$ cat src/rtl/flex_updown_counter.sv
// flex_updown_counter: up/down counter with programmable rollover value,
// synchronous clear and parallel load. The counting range is 1..rollover_val.
// rollover_flag and underflow_flag are registered and change on the same
// edge as count_out.
// Optional build macro FLEX_CNT_SAT_EN adds a 'saturate' input. When
// saturate=1 the counter holds at the ends of its range instead of wrapping.
module flex_updown_counter #(
  parameter int SIZE = 4
) (
  input  logic            clk,
  input  logic            n_rst,
  input  logic            clear,
  input  logic            load,
  input  logic [SIZE-1:0] load_val,
  input  logic            count_enable,
  input  logic            up_down,
  input  logic [SIZE-1:0] rollover_val,
`ifdef FLEX_CNT_SAT_EN
  input  logic            saturate,
`endif
  output logic [SIZE-1:0] count_out,
  output logic            rollover_flag,
  output logic            underflow_flag
);

  localparam logic [SIZE-1:0] ZERO = '0;
  localparam logic [SIZE-1:0] ONE  = SIZE'(1);

  logic [SIZE-1:0] count_q, count_d;
  logic            rollover_q, rollover_d;
  logic            underflow_q, underflow_d;
  logic            sat_mode;

`ifdef FLEX_CNT_SAT_EN
  assign sat_mode = saturate;
`else
  assign sat_mode = 1'b0;
`endif

  // One up step. A count at or above the terminal value either wraps to 1
  // or, in saturate mode, pins to the terminal value. A count above a newly
  // lowered terminal value takes this same path.
  function automatic logic [SIZE-1:0] step_up(input logic [SIZE-1:0] cur,
                                              input logic [SIZE-1:0] rv,
                                              input logic            sat);
    if (cur >= rv) step_up = sat ? rv : ONE;
    else           step_up = cur + ONE;
  endfunction

  // One down step. A count at 1 or 0 either wraps to the terminal value or,
  // in saturate mode, pins to 1.
  function automatic logic [SIZE-1:0] step_down(input logic [SIZE-1:0] cur,
                                                input logic [SIZE-1:0] rv,
                                                input logic            sat);
    if (cur <= ONE) step_down = sat ? ONE : rv;
    else            step_down = cur - ONE;
  endfunction

  // Next-count selection (clear > load > count > hold) and next-flag decode.
  // A zero rollover_val disables counting but still lets clear and load act.
  always_comb begin
    count_d = count_q;
    if (clear) begin
      count_d = ZERO;
    end else if (load) begin
      count_d = load_val;
    end else if (count_enable && (rollover_val != ZERO)) begin
      if (up_down) count_d = step_up(count_q, rollover_val, sat_mode);
      else         count_d = step_down(count_q, rollover_val, sat_mode);
    end
    // The flags are decoded from the next count, so they line up with count_out.
    rollover_d  = (rollover_val != ZERO) && (count_d == rollover_val);
    underflow_d = (rollover_val != ZERO) && (count_d == ONE);
  end

  // Count and flag registers with asynchronous active-low reset.
  always_ff @(posedge clk or negedge n_rst) begin
    if (!n_rst) begin
      count_q     <= ZERO;
      rollover_q  <= 1'b0;
      underflow_q <= 1'b0;
    end else begin
      count_q     <= count_d;
      rollover_q  <= rollover_d;
      underflow_q <= underflow_d;
    end
  end

  assign count_out      = count_q;
  assign rollover_flag  = rollover_q;
  assign underflow_flag = underflow_q;

endmodule

$ cat config.mk
export PLATFORM = ihp-sg13g2
export DESIGN_NAME = flex_updown_counter
export DESIGN_NICKNAME = d
export VERILOG_FILES = /design/src/rtl/flex_updown_counter.sv
export SDC_FILE = /design/constraint.sdc
export NUM_CORES = 1
export LEC_CHECK = 0
export BUFFER_PORTS_ARGS = -buffer_cell sg13g2_buf_4
export CORE_AREA = 18 18 81 84
export DETAILED_ROUTE_END_ITERATION = 10
export DIE_AREA = 0 0 99 102
export PLACE_DENSITY_LB_ADDON = 0.25
export SYNTH_ARGS = -nofsm -noshare
export SYNTH_HDL_FRONTEND = slang
export SYNTH_SLANG_ARGS = --single-unit
$ cat constraint.sdc
create_clock -name clk -period 2.3 [get_ports clk]
set_input_delay 0 -clock clk [delete_from_list [all_inputs] [get_ports clk]]
set_output_delay 0 -clock clk [all_outputs]
set_load 0.01 [all_outputs]
==> impl_metrics.tcl, run 1 <==
set metrics [dict create \
    vias_per_cell 6.58 \
    synthToLayoutAreaGrowth_pct 15.0 \
    path_clk_slew_ns 0.04 \
    use_metal4_pct 0 \
    grtUsagemetal2_pct 15.8 \
    p_per_area_mw_per_mm2 177 \
    firstDrtPassIters 4 \
    tritoncts "built" \
    top_usage_layer "Metal2" \
    tightestPinTransition_ns 0.291 \
    syn-cell-area_mm2 0.00162 \
    antenna_found_initial 0 \
    drv_fanout 0 \
    io_pins 20 \
    use_metal3_pct 8.44 \
    core.rowCount 17 \
    multi_input_area_mm2 0.00111 \
    rr_endpoint "rollover_flag" \
    synthMuxAreaShare_pct 2.24 \
    track_usage_pct 5.87 \
    drtIter0Drc 168 \
    status "finished, final reports clean" \
    p_leak_uw 0.143 \
    r2r_start "count_out[2]" \
    ir_drop_uv 1190 \
    place_area_mm2 0.00183 \
    synthesis.nets 152 \
    clock_sinks 6 \
    setup_tns_ns 0 \
    syn_inst 138 \
    fin_nets 176 \
    p_int_uw 234 \
    reg2regPathDepth 7 \
    drc 0 \
    fin_crit_sh_pct 63.7 \
    clockPowerShare_pct 14.7 \
    maxCapViolations 0 \
    synth_warnings 1 \
    avgSynthCellArea_um2 11.7 \
    fin_skew_ns 0.000832 \
    startpoint_type "register" \
    num_vias 1053 \
    synthSimpleGateAreaFrac_pct 42.0 \
    stdcell_area_mm2 0.00186 \
    dp.cells 157 \
    cts.path.max_buffers 2 \
    report.final.hold_viol_count 0 \
    post-dp-hpwl_um 3250 \
    postCtsSetupBuffers 0 \
    die-height_um 102 \
    ant_nets 0 \
    grt_start_max_net_pins 9 \
    dieWidth_um 99 \
    portBuffers 19 \
    dp_slack_ns 0.889 \
    cts-root-buf "buf_2" \
    taps 0 \
    cts_max_level 1 \
    seq_power_share_pct 47.3 \
    postCtsHoldBufs 0 \
    ff_latch_area_um2 294 \
    ys_ff_latch 6 \
    wl_per_cell_um 24.4 \
    worstHoldPathType "in -> async" \
    synth_comb_area_leader "simple AND/OR/NAND/NOR gates" \
    ctsResizeCount 0 \
    die-area_mm2 0.0101 \
    finalCriticalPeriod_ns 1.47 \
    p_sw_share_pct 29.1 \
    critPathKind "reg -> reg" \
    diodes 0 \
    endpoint "rollover_flag" \
    r2r_slack_ns 0.83 \
    critPathArrivalTime_ns 1.48 \
    slew_headroom_pct 88.4 \
    nFillCells 253 \
    synth_compound_area_share_pct 22.6 \
    routed_wl_um 3910 \
    cp.required_ns 2.32 \
    ys_seq_area_share_pct 18.2 \
    cts_buffers 3 \
    p_sw_uw 96.0 \
    rsz0062_at_grt "false" \
    combPwrFrac_pct 38.0 \
    worstSetupStartpoint "count_out[2]" \
    yosysUniqueCellTypes 30 \
    drv_slew 0 \
    yosys_most_used_dff "dfrbpq_1" \
    worstSkewPairLatency_ns 0.14 \
    grt_pass1_wl_um 6700 \
    globalplace.congestion 0.492 \
    start_util_pct 40.4 \
    grt_remaining_overflow 0 \
    core_area_mm2 0.00401 \
    setup_viol 0 \
    fmax_mhz 682 \
    synth-xor-area-share_pct 1.79 \
    cp_max_fo 8 \
    grt_pass1_vias 1094 \
    drive_above_1_share_pct 16.3 \
    worst_slack_ns 0.834 \
    stdcell_count 160 \
    end_kind "register" \
]
==> kinds of logic (layout without fill, tap and decap cells) <==
| family | after synthesis | after routing |
|---|---|---|
| AO/OA/AOI/OAI | 35 | 35 |
| XOR/XNOR | 2 | 2 |
| buffers and inverters | 24 | 46 |
| flip-flops | 6 | 6 |
| multiplexers | 2 | 2 |
| AND/OR/NAND/NOR | 69 | 69 |
==> cells in the mapped netlist, types with 3 or more instances <==
cell type  number  area share [%]
nand2_1         8             3.6
buf_2           6             3.4
a21o_1          4             3.1
nor4_1          5             3.4
a221oi_1        6             5.4
nand4_1         4             2.7
buf_8           3             4.4
nor2_1          6             2.7
nand2b_1        8             4.5
or3_1           3             2.4
dfrbpq_1        6              18
a21oi_1        10             5.6
inv_1          12             4.0
and2_1          3             1.7
buf_1           3             1.3
nor3_1         10             5.6
nor2b_1        10             5.6
o21ai_1        14             7.8
==> sequential cells by signal (all words and copies together), names as in the netlist <==
register and cells:
rollover_flag 1, underflow_flag 1, count_out 4
==> power by group through the flow <==
stage	combinational (uW)	clock [uW]	sequential, uW
6_report	126	48.5	156
5_1_grt	140	57.9	157
4_1_cts	125	49.3	156
3_5_place_dp	124	0	157
3_3_place_gp	123	0	157
2_1_floorplan	86.4	0	156
==> worst min path at each step <==
stage                               end  depth (start not counted)   from
after floorplan            count_out[0]                          0  n_rst
after global placement     count_out[2]                          1  n_rst
after detailed placement   count_out[1]                          1  n_rst
after CTS                  count_out[0]                          1  n_rst
after global routing      rollover_flag                          1  n_rst
final                      count_out[0]                          1  n_rst
==> cells in the final DEF, fill, tap and decap left out, drive strengths merged, types with 7 or more instances in the layout <==
cell / netlist / routed
a21oi: 10 / 10
nor2: 7 / 7
o21ai: 14 / 14
nor2b: 10 / 10
nor3: 10 / 10
buf: 12 / 34
inv: 12 / 12
nor4: 7 / 7
nand2: 8 / 8
nand2b: 9 / 9
==> metrics by stage <==
stage / util, % / total power (uW) / hold WS (ns)
3_3_place_gp: 45.7 / 280 / 0.205
5_1_grt: 46.4 / 355 / 0.0386
6_report: 46.4 / 330 / 0.0533
3_5_place_dp: 45.7 / 281 / 0.204
2_1_floorplan: - / 243 / 0.0970
4_1_cts: 46.4 / 330 / 0.0524
==> cell type report <==
class | count | share of cell area, %
timing repair buffer | 31 | 19.5
clock buffer | 3 | 1.46
multi-input combinational | 108 | 59.7
sequential | 6 | 15.8
inverter | 12 | 3.51
==> critical path, stage by stage (launching register included) <==
cell and delay, ns:
dfrbpq_1 0.23, buf_1 0.18, nor2b_1 0.17, a221oi_1 0.07, a21oi_1 0.22, o21ai_1 0.11, nor4_1 0.25, nor4_2 0.11
==> layer usage <==
layer | share of wire [%] | wire, um | vias up
Metal1 | - | - | 537
Metal2 | 52 | 2050 | 482
Metal3 | 42 | 1650 | 34
Metal4 | 5.5 | 216 | 0
Metal5 | 0 | 0 | -
Power figures use the tool's default switching activity.
==> run 2: changes to the inputs <==
==> constraint.sdc (replaced) <==
create_clock -name clk -period 1.3 [get_ports clk]
set_input_delay 0 -clock clk [delete_from_list [all_inputs] [get_ports clk]]
set_output_delay 0 -clock clk [all_outputs]
set_load 0.01 [all_outputs]
==> impl_metrics.tcl, run 2 (synthesis results as in run 1) <==
set metrics [dict create \
    status "finished, final reports clean" \
    crit_path_top_delay_cell "dfrbpq_2" \
    p_int_uw 453 \
    cp_max_fo 6 \
    grt_remaining_overflow 0 \
    vias_per_cell 6.55 \
    drv_slew 0 \
    taps 0 \
    cts_max_level 1 \
    drive_above_1_share_pct 26.5 \
    rsz0062_at_grt "true" \
    wl_metal3_um 1820 \
    routed_wl_um 4410 \
    hold_ws_ns 0.0612 \
    tightestPinTransition_ns 0.233 \
    grt_pass1_vias 1075 \
    finalCriticalPeriod_ns 1.29 \
    fin_skew_ns 0.0000571 \
    cpPeakStageDelay_ns 0.21 \
    combPwrFrac_pct 43.6 \
    grt_start_max_net_pins 9 \
    die-area_mm2 0.0101 \
    portBuffers 19 \
    p_per_area_mw_per_mm2 301 \
    power_uw 645 \
    drv_fanout 0 \
    fin_nets 197 \
    path_clk_slew_ns 0.04 \
    slew_headroom_pct 90.7 \
    grt_pass1_wl_um 6600 \
    setup_tns_ns 0 \
    report.final.hold_viol_count 0 \
    end_kind "register" \
    startpoint_type "register" \
    track_usage_pct 5.80 \
    seq_power_share_pct 43.2 \
    cts-root-buf "buf_2" \
    critPathTopFamily "simple AND/OR/NAND/NOR gates" \
    route.metal4.wl_um 303 \
    r2r_start "count_out[3]" \
    io_pins 20 \
    wl_metal2_um 2280 \
    drtIter0Drc 132 \
    core.rowCount 17 \
    maxCapViolations 0 \
    ant_nets 0 \
    ir_drop_uv 3190 \
    clockPowerShare_pct 13.2 \
    diodes 0 \
    p_leak_uw 0.129 \
    final_cell_mix "buf_1 (23), buf_4 (20), o21ai_1 (14)" \
    cp_cell_sequence "buf_2 -> o21ai_1 -> and4_1 -> buf_1 -> nor2_2 -> a22oi_1 -> nand4_1 -> nor4_2" \
    critPathKind "reg -> reg" \
    clock_sinks 6 \
    post-dp-hpwl_um 3270 \
    r2r_slack_ns 0.01 \
    p_sw_share_pct 29.8 \
    setup_viol 0 \
    reg2regPathDepth 8 \
    core_area_mm2 0.00401 \
    largest_reg_flops 4 \
    tritoncts "built" \
    cts_buffers 3 \
    globalplace.congestion 0.500 \
    start_util_pct 40.4 \
    crit_buf_inv 2 \
    cp.required_ns 1.30 \
    cts.path.max_buffers 2 \
    p_sw_uw 192 \
    worstSkewPairLatency_ns 0.14 \
    drc 0 \
    fin_crit_sh_pct 98.9 \
    fmax_mhz 778 \
    num_vias 1185 \
    post-route-util_pct 53.5 \
    worstHoldPathType "in -> async" \
    die-height_um 102 \
    dieWidth_um 99 \
    wl_per_cell_um 24.3 \
    antenna_found_initial 0 \
    synthToLayoutAreaGrowth_pct 32.5 \
    mostFrequentLayoutCell "buf_1" \
    postCtsHoldBufs 0 \
    firstDrtPassIters 4 \
    dp.cells 166 \
    stdcell_count 181 \
    rr_endpoint "rollover_flag" \
    critPathArrivalTime_ns 1.29 \
]
## run 2: stage by stage
stage | area, um^2 | worst slack (ns)
6_report | 2140 | 0.0149
5_1_grt | 2140 | -0.0723
4_1_cts | 1940 | 0.0136
3_5_place_dp | 1910 | -0.00612
3_3_place_gp | 1910 | -0.00863
2_1_floorplan | 1620 | 0.116
## run 2: what timing repair did
action,in CTS,in global routing
resized for setup,0,21
setup endpoints to repair,2,2
setup buffers,1,12
cloned,0,0
pin swaps,1,20
## run 2: layout make-up
class	count	area (um^2)
Fill cell	240	1870
Multi-Input combinational cell	108	1180
Timing Repair Buffer	52	568
Sequential cell	6	299
Inverter	12	70.8
Clock buffer	3	27.2
## run 2: worst reg2reg max path, delay by kind of cell (launching register included)
| family | cells | stage delay [ns] |
|---|---|---|
| buf+inv | 2 | 0.20 |
| simple gates | 4 | 0.53 |
| flops | 1 | 0.21 |
| compound gates | 2 | 0.21 |
## run 2: worst max path at each step
stage,start,endpoint,slack (ns),cells past startpoint
global route,count_out[0],rollover_flag,-0.07,8
CTS,count_out[0],rollover_flag,0.01,8
finish,count_out[3],rollover_flag,0.01,8
detailed placement,count_out[1],rollover_flag,-0.006,6
floorplan,count_out[2],rollover_flag,0.12,7
global placement,count_out[1],rollover_flag,-0.009,6
## run 2: power by group through the flow
| stage | logic (uW) | registers [uW] | clock network (uW) |
|---|---|---|---|
| final | 281 | 278 | 85.2 |
| after global routing | 306 | 279 | 97.9 |
| after CTS | 237 | 275 | 85.3 |
| after detailed placement | 234 | 278 | 0 |
| after global placement | 232 | 278 | 0 |
| after floorplan | 153 | 276 | 0 |
## run 2: metal layers
layer	vias to the layer above	global-route usage, %	share of wire, %
Metal1	581	-	-
Metal4	0	0	6.9
Metal5	-	0	0
Metal3	59	8.55	41
Metal2	545	15.3	52
==> run 3: changes to the inputs <==
==> constraint.sdc (replaced) <==
create_clock -name clk -period 1.6 [get_ports clk]
set_input_delay 0 -clock clk [delete_from_list [all_inputs] [get_ports clk]]
set_output_delay 0 -clock clk [all_outputs]
set_load 0.01 [all_outputs]
==> impl_metrics.tcl, run 3 (synthesis results as in run 1) <==
set metrics [dict create \
    status "finished, final reports clean" \
    rr_endpoint "rollover_flag" \
    cts_max_level 1 \
    track_usage_pct 5.56 \
    start_util_pct 40.4 \
    taps 0 \
    cp.required_ns 1.61 \
    r2r_slack_ns 0.23 \
    setup_viol 0 \
    die-height_um 102 \
    crit_path_top_delay_cell "dfrbpq_1" \
    ctsResizeCount 0 \
    wl_per_cell_um 23.5 \
    tightestPinTransition_ns 0.209 \
    nFillCells 262 \
    vias_per_cell 6.36 \
    drv_slew 0 \
    cp_cell_sequence "buf_1 -> nor2b_1 -> a21oi_1 -> nand2b_1 -> a221oi_1 -> buf_2 -> mux2_1 -> nor4_2" \
    fin_skew_ns 0.00401 \
    worstHoldPathType "in -> async" \
    p_leak_uw 0.140 \
    finalCriticalPeriod_ns 1.37 \
    path_clk_slew_ns 0.04 \
    core.rowCount 17 \
    mostFrequentLayoutCell "buf_4" \
    post-dp-hpwl_um 3200 \
    grt_start_max_net_pins 9 \
    drc 0 \
    cts_buffers 3 \
    largest_reg_flops 4 \
    slew_headroom_pct 91.7 \
    postCtsHoldBufs 0 \
    postCtsSetupBuffers 0 \
    crit_buf_inv 2 \
    synthToLayoutAreaGrowth_pct 15.6 \
    final_cell_mix "buf_4 (19), o21ai_1 (14), inv_1 (12), buf_1 (12)" \
    critPathKind "reg -> reg" \
    num_vias 1024 \
    drv_fanout 0 \
    portBuffers 19 \
    clock_sinks 6 \
    startpoint_type "register" \
    fmax_mhz 728 \
    cp_max_fo 8 \
    grt_remaining_overflow 0 \
    setup_tns_ns 0 \
    dieWidth_um 99 \
    r2r_start "count_out[1]" \
    tritoncts "built" \
    end_kind "register" \
    core_area_mm2 0.00401 \
    post-route-util_pct 46.7 \
    drtIter0Drc 71 \
    cpPeakStageDelay_ns 0.25 \
    ir_drop_uv 976 \
    report.final.hold_viol_count 0 \
    globalplace.congestion 0.492 \
    die-area_mm2 0.0101 \
    grt_pass1_vias 1041 \
    routed_wl_um 3790 \
    reg2regPathDepth 8 \
    io_pins 20 \
    rsz0062_at_grt "false" \
    cts.path.max_buffers 2 \
    worstSkewPairLatency_ns 0.14 \
    hold_ws_ns 0.0567 \
    cts-root-buf "buf_2" \
    grt_pass1_wl_um 6320 \
    diodes 0 \
    p_per_area_mw_per_mm2 253 \
    critPathTopFamily "simple AND/OR/NAND/NOR gates" \
    fin_crit_sh_pct 85.8 \
    dp.cells 157 \
    fin_nets 177 \
    stdcell_count 161 \
    antenna_found_initial 0 \
    maxCapViolations 0 \
    ant_nets 0 \
    drive_above_1_share_pct 16.8 \
    firstDrtPassIters 4 \
    critPathArrivalTime_ns 1.38 \
]
==> run 3: cell count changes in the layout (fill, tap and decap cells not counted), sizes merged <==
cell,previous run,this run
buf,55,35
==> run 3: how the worst max path moves through the flow <==
| stage | from | endpoint | cells after the start |
|---|---|---|---|
| 6_report | count_out[1] | rollover_flag | 8 |
| 5_1_grt | count_out[1] | underflow_flag | 8 |
| 4_1_cts | count_out[1] | rollover_flag | 7 |
| 3_5_place_dp | count_out[1] | rollover_flag | 7 |
| 3_3_place_gp | count_out[1] | rollover_flag | 7 |
| 2_1_floorplan | count_out[2] | rollover_flag | 7 |
==> run 3: per-stage QoR <==
stage / worst slack, ns / total power, uW / cell area [um^2]
finish: 0.227 / 474 / 1870
global placement: 0.235 / 401 / 1830
floorplan: 0.416 / 349 / 1620
global route: 0.0657 / 503 / 1870
detailed placement: 0.203 / 403 / 1830
CTS: 0.180 / 472 / 1860
==> run 3: cell type report <==
cell class              count  area, um^2  area share, %
flip-flops and latches      6         294           15.7
inverters                  12        65.3           3.49
repair buffers             32         372           19.9
clock buffers               3        27.2           1.45
multi-input cells         108        1110           59.5
==> run 3: power by group <==
group | internal (uW) | switching [uW] | total (uW)
Combinational | 84.5 | 95.1 | 180
Sequential | 216 | 9.10 | 226
Clock | 36.8 | 32.0 | 68.8
Total | 338 | 136 | 474
==> run 3: metal layers <==
metal / vias to the layer above / GRT usage [%] / wire [um]
Metal5: - / 0 / 0
Metal3: 38 / 8.32 / 1590
Metal4: 0 / 0 / 189
Metal2: 449 / 14.5 / 2010
Metal1: 537 / - / -
